File: src/rtl/reg_file_mp_pkg.sv
// Shared types and helpers for the multi-port register file and its scoreboard.
package reg_file_mp_pkg;

  typedef logic [31:0] uint32;

  localparam int unsigned REG_ZERO = 0;

  // Address width for a given register count (at least one bit).
  function automatic int unsigned reg_aw(input int unsigned nregs);
    return (nregs > 1) ? $clog2(nregs) : 1;
  endfunction

  localparam int unsigned REG_AW = reg_aw(32);

  typedef logic [REG_AW-1:0] regId_t;

endpackage

File: src/rtl/reg_scoreboard.sv
// Per-register busy vector: set at issue, cleared at writeback, set wins on a tie.
module reg_scoreboard
  import reg_file_mp_pkg::*;
#(
  parameter int unsigned NREGS  = 32,
  parameter int unsigned NREAD  = 2,
  parameter int unsigned NWRITE = 1,
  parameter int unsigned BYPASS = 1
) (
  input  logic                                   clk,
  input  logic                                   rst,
  input  logic                                   set_en,
  input  logic [reg_aw(NREGS)-1:0]               set_addr,
  input  logic [NWRITE-1:0]                      wr_en,
  input  logic [NWRITE-1:0][reg_aw(NREGS)-1:0]   wr_addr,
  input  logic [NREAD-1:0][reg_aw(NREGS)-1:0]    rd_addr,
  output logic [NREAD-1:0]                       rd_busy
);

  localparam int unsigned AW = reg_aw(NREGS);

  logic [NREGS-1:0] busy;
  logic [NREGS-1:0] busy_next;

  always_comb begin
    busy_next = busy;
    for (int unsigned w = 0; w < NWRITE; w++) begin
      if (wr_en[w] && (wr_addr[w] != AW'(REG_ZERO))) busy_next[wr_addr[w]] = 1'b0;
    end
    if (set_en && (set_addr != AW'(REG_ZERO))) busy_next[set_addr] = 1'b1;
    busy_next[REG_ZERO] = 1'b0;
  end

  always_ff @(posedge clk) begin
    if (rst) busy <= '0;
    else     busy <= busy_next;
  end

  for (genvar r = 0; r < NREAD; r++) begin : g_rd
    logic written;
    logic busy_rd;
    always_comb begin
      written = 1'b0;
      for (int unsigned w = 0; w < NWRITE; w++) begin
        if (wr_en[w] && (wr_addr[w] == rd_addr[r])) written = 1'b1;
      end
      // A pending writeback clears the hazard early unless a new producer is issued.
      if (rd_addr[r] == AW'(REG_ZERO))
        busy_rd = 1'b0;
      else if ((BYPASS != 0) && written && !(set_en && (set_addr == rd_addr[r])))
        busy_rd = 1'b0;
      else
        busy_rd = busy[rd_addr[r]];
    end
    assign rd_busy[r] = busy_rd;
  end

endmodule

File: src/rtl/reg_file_mp.sv
// Multi-port integer register file with x0 hardwired to zero, optional bypass and busy scoreboard.
module reg_file_mp
  import reg_file_mp_pkg::*;
#(
  parameter int unsigned XLEN   = 32,
  parameter int unsigned NREGS  = 32,
  parameter int unsigned NREAD  = 2,
  parameter int unsigned NWRITE = 1,
  parameter int unsigned BYPASS = 1
) (
  input  logic                                  clk,
  input  logic                                  rst,
  input  logic [NREAD-1:0][reg_aw(NREGS)-1:0]   rd_addr,
  output logic [NREAD-1:0][XLEN-1:0]            rd_data,
  output logic [NREAD-1:0]                      rd_busy,
  input  logic [NWRITE-1:0]                     wr_en,
  input  logic [NWRITE-1:0][reg_aw(NREGS)-1:0]  wr_addr,
  input  logic [NWRITE-1:0][XLEN-1:0]           wr_data,
  input  logic                                  busy_set_en,
  input  logic [reg_aw(NREGS)-1:0]              busy_set_addr
);

  localparam int unsigned AW = reg_aw(NREGS);

  logic [XLEN-1:0] regs [NREGS-1:1];

  // Ascending port order makes the highest-numbered port win a collision.
  always_ff @(posedge clk) begin
    if (rst) begin
      for (int unsigned i = 1; i < NREGS; i++) regs[i] <= '0;
    end else begin
      for (int unsigned w = 0; w < NWRITE; w++) begin
        if (wr_en[w] && (wr_addr[w] != AW'(REG_ZERO))) regs[wr_addr[w]] <= wr_data[w];
      end
    end
  end

  for (genvar r = 0; r < NREAD; r++) begin : g_rd
    logic [XLEN-1:0] data_rd;
    always_comb begin
      if (rd_addr[r] == AW'(REG_ZERO)) data_rd = '0;
      else                             data_rd = regs[rd_addr[r]];
      if ((BYPASS != 0) && (rd_addr[r] != AW'(REG_ZERO))) begin
        for (int unsigned w = 0; w < NWRITE; w++) begin
          if (wr_en[w] && (wr_addr[w] == rd_addr[r])) data_rd = wr_data[w];
        end
      end
    end
    assign rd_data[r] = data_rd;
  end

  reg_scoreboard #(
    .NREGS  (NREGS),
    .NREAD  (NREAD),
    .NWRITE (NWRITE),
    .BYPASS (BYPASS)
  ) u_scoreboard (
    .clk      (clk),
    .rst      (rst),
    .set_en   (busy_set_en),
    .set_addr (busy_set_addr),
    .wr_en    (wr_en),
    .wr_addr  (wr_addr),
    .rd_addr  (rd_addr),
    .rd_busy  (rd_busy)
  );

endmodule

File: config.mk
export PLATFORM = asap7
export DESIGN_NAME = reg_file_mp
export DESIGN_NICKNAME = d
export VERILOG_FILES = /design/src/rtl/reg_file_mp_pkg.sv /design/src/rtl/reg_scoreboard.sv /design/src/rtl/reg_file_mp.sv
export SDC_FILE = /design/constraint.sdc
export NUM_CORES = 2
export LEC_CHECK = 0
export BUFFER_PORTS_ARGS = -buffer_cell BUFx4_ASAP7_75t_R
export CORE_MARGIN = 0.75
export CORE_UTILIZATION = 50
export CORNER = TC
export DETAILED_ROUTE_END_ITERATION = 6
export GPL_ROUTABILITY_DRIVEN = 0
export PLACE_DENSITY = 0.69
export SYNTH_ARGS = -nofsm -noshare
export SYNTH_HDL_FRONTEND = slang
export SYNTH_SLANG_ARGS = --single-unit
File: constraint.sdc
# times in ps, capacitances in fF
create_clock -name clk -period 300 [get_ports clk]
set_input_delay 0 -clock clk [delete_from_list [all_inputs] [get_ports clk]]
set_output_delay 0 -clock clk [all_outputs]
set_load 5 [all_outputs]
==> results_dict.tcl <==
set metrics [dict create \
    crit_path_cell_trace "NAND2x1, OA211x2, OR3x1, OA211x2, OR3x1, OA211x2, BUFx6f" \
    crit_slowest_cell "DFFHQNx1" \
    wirelength_um 28400 \
    grt_pass1_vias 62100 \
    seqPwrFrac 0.454 \
    drv_cap 0 \
    grt_max_degree 82 \
    vias_per_cell 9.76 \
    numCtsBuffers 56 \
    root_buffer "BUFx8" \
    fin_skew_ps 0 \
    ant_nets 0 \
    clockBufferDepth 3 \
    dpl.hpwl_um 17900 \
    p_leak_nw 843 \
    drt_iter0_drc 2507 \
    ir_worst_vdd_mv 6.55 \
    cp-end-kind "output pin" \
    rows 153 \
    worst_pin_slew_ps 206 \
    die_w_um 42.9 \
    p_int_mw 6.52 \
    worst_slack_ps -87.8 \
    seqCellArea_um2 298 \
    drc 0 \
    path_delay_family "compound AO/OA/AOI/OAI gates" \
    hold_start "rst" \
    nets 7306 \
    start_util 0.502 \
    grt_pass1_wl_um 39700 \
    dp_worst_setup_slack_ps -16.5 \
    critical_path_class "register to output pin" \
    power_density_nw_per_um2 9870 \
    syn_inst 7267 \
    swShare 0.279 \
    hold_ws_ps 11.5 \
    synth_area_um2 858 \
    htree_num_levels 2 \
    crit_arrival_ps 388 \
    rsz0062_at_grt "yes" \
    crit_start "u_scoreboard.busy[7]$_SDFF_PP0_" \
    r2r-start "regs[1][11]$_SDFFCE_PN0P_" \
    avgSynthCellArea_um2 0.118 \
    cts.clk_slew.worst_paths_ps 21 \
    vias 74900 \
    wl_per_cell_um 3.70 \
    ys_seq_area_frac 0.348 \
    drtPass1Iterations 5 \
    p_clk_frac 0.351 \
    p_switching_mw 2.52 \
    cts.sinks 1023 \
    p_total_mw 9.05 \
    cpMostUsedCell "OA211x2" \
    finalCritPeriodShare 1.29 \
    slew_viol_final 0 \
    critPathLaunchType "register" \
    syn_nets 7323 \
    grt_use_total 0.176 \
    netlist-cell-type-count 37 \
    cts_tree "built" \
    hold_viol_final 0 \
    cpPeakStageDelay_ps 65 \
    drive_above_1_share 0.324 \
    p_comb_frac 0.195 \
    dieHeight_um 42.9 \
    io_pins 122 \
    min_path_type "primary input to register" \
    dieArea_um2 1840 \
    clock.fmax_mhz 2580 \
    path_max_fanout 3 \
    cp_num_buf_inv 1 \
    port_buffers 121 \
    overflow 0 \
    relSlewSlack 0.358 \
    status "finished, violations left" \
    multi_input_area_um2 449 \
    diodes 0 \
    required_ps 300 \
    area.growth.synth_to_final_pct 6.78 \
    coreArea_um2 1710 \
    clock_latency_ps 111 \
    synth-seq-cells 1023 \
    setup_viol 66 \
    yosysWarnings 2 \
    fillers 8734 \
    failed_checks "negative setup slack" \
    period_minus_slack_ps 388 \
]
[placed cells by master (no fill, tap or decap), types with 17 or more instances in the layout]
cell and n:
OA211x2 758, INVx1 1069, AO22x1 192, BUFx10 27, AND3x1 133, AOI22x1 80
BUFx16f 53, OR4x1 36, AO33x2 31, OR2x2 17, AND2x2 230, DFFHQNx1 1023
AO32x1 711, OR3x1 317, BUFx2 177, BUFx3 270, NAND2x1 745, NOR2x1 79
AO221x1 32, OAI21x1 35, AOI21x1 43, BUFx4 51, OA21x2 414, AO21x1 416
BUFx6f 252
[cell families (layout without fill, tap and decap cells)]
family          count (synthesis)  after routing  synth area share
flops                        1023           1023             0.348
simple gates                 1581           1581             0.162
compound gates               2726           2726             0.358
buf+inv                      1921           1948             0.129
xor+xnor                       16             16           0.00299
[flip-flops by register name, indices dropped and copies added (netlist names)]
register and count:
regs 992, u_scoreboard.busy 31
[through the flow]
stage          instance area (um^2)  setup TNS, ps  cells  utilization
6_report                        916          -5006   7677        0.536
5_1_grt                         916          -5867   7677        0.536
4_1_cts                         916          -5414   7670        0.535
3_5_place_dp                    873           -558   7379        0.510
3_3_place_gp                    873           -618   7379        0.510
2_1_floorplan                   858              0   7267            -
[metal layers]
metal	vias up	GRT usage	wire, um
M4	784	0.0647	5320
M6	3	0	17
M7	-	0	3
M1	25800	-	-
M2	40500	0.397	8590
M3	7759	0.360	13500
M5	22	0.0370	983
[synthesized netlist by cell type]
library cell	number	area, um^2
INVx2	1	0.0583
AO32x1	711	82.9
DFFHQNx1	1023	298
NAND2x2	3	0.437
NAND2x1	745	65.2
NOR2x1	79	6.91
BUFx4	4	0.408
AO222x2	1	0.175
OAI21x1	35	4.08
BUFx4f	4	0.467
AO22x1	192	25.2
OR5x1	3	0.350
BUFx2	751	54.7
XOR2x2	7	1.12
AOI211x1	1	0.175
OR3x1	317	27.7
AO221x1	32	4.67
AND3x1	147	12.9
OA211x2	758	88.4
AND2x2	230	20.1
AND4x1	3	0.306
XNOR2x2	9	1.44
AOI22x1	80	11.7
OAI22x1	11	1.60
BUFx3	74	6.47
AOI21x1	43	5.02
INVx3	1	0.0729
AO33x2	31	4.52
OR4x1	36	3.67
OR2x2	17	1.49
BUFx5	1	0.117
INVx1	1075	47.0
OA21x2	414	42.3
BUFx6f	9	1.31
NOR2x2	1	0.146
AO21x1	417	36.5
BUFx12f	1	0.262
[path summary, 6_finish.rpt]
check | endpoint | slack (ps) | cells past startpoint
max | rd_busy[0] | -88 | 7
min | regs[4][16]$_SDFFCE_PN0P_ | 12 | 7
max reg2reg | regs[1][11]$_SDFFCE_PN0P_ | 154 | 4
min reg2reg | u_scoreboard.busy[25]$_SDFF_PP0_ | 60 | 1
[power by group through the flow]
| stage | sequential [mW] | combinational (mW) | clock [mW] |
|---|---|---|---|
| 2_1_floorplan | 4.26 | 1.22 | 0 |
| 3_3_place_gp | 4.26 | 1.64 | 0 |
| 3_5_place_dp | 4.26 | 1.64 | 0 |
| 4_1_cts | 4.12 | 1.72 | 3.16 |
| 5_1_grt | 4.10 | 1.79 | 3.28 |
| 6_report | 4.11 | 1.76 | 3.17 |
[worst reg2reg max path: stages (launching register included)]
cell and delay [ps]:
DFFHQNx1 59, INVx1 16, OA21x2 23, OA21x2 21
BUFx2 18
[area by class of cell]
type / count / area share
multi-input combinational: 4323 / 0.490
sequential: 1023 / 0.326
timing repair buffer: 769 / 0.0929
inverter: 1077 / 0.0517
clock buffer: 91 / 0.0258
tap: 383 / 0.0122
clock inverter: 11 / 0.00170
[timing repair]
item | in CTS | in global routing
resized for setup | 142 | 5
hold endpoints to repair | 1023 | 3
hold buffers | 166 | 1
setup buffers | 23 | 6
endpoints found under the setup margin | 66 | 66
pin swaps | 167 | 100
Note: power is estimated with default switching activity, not from simulation.
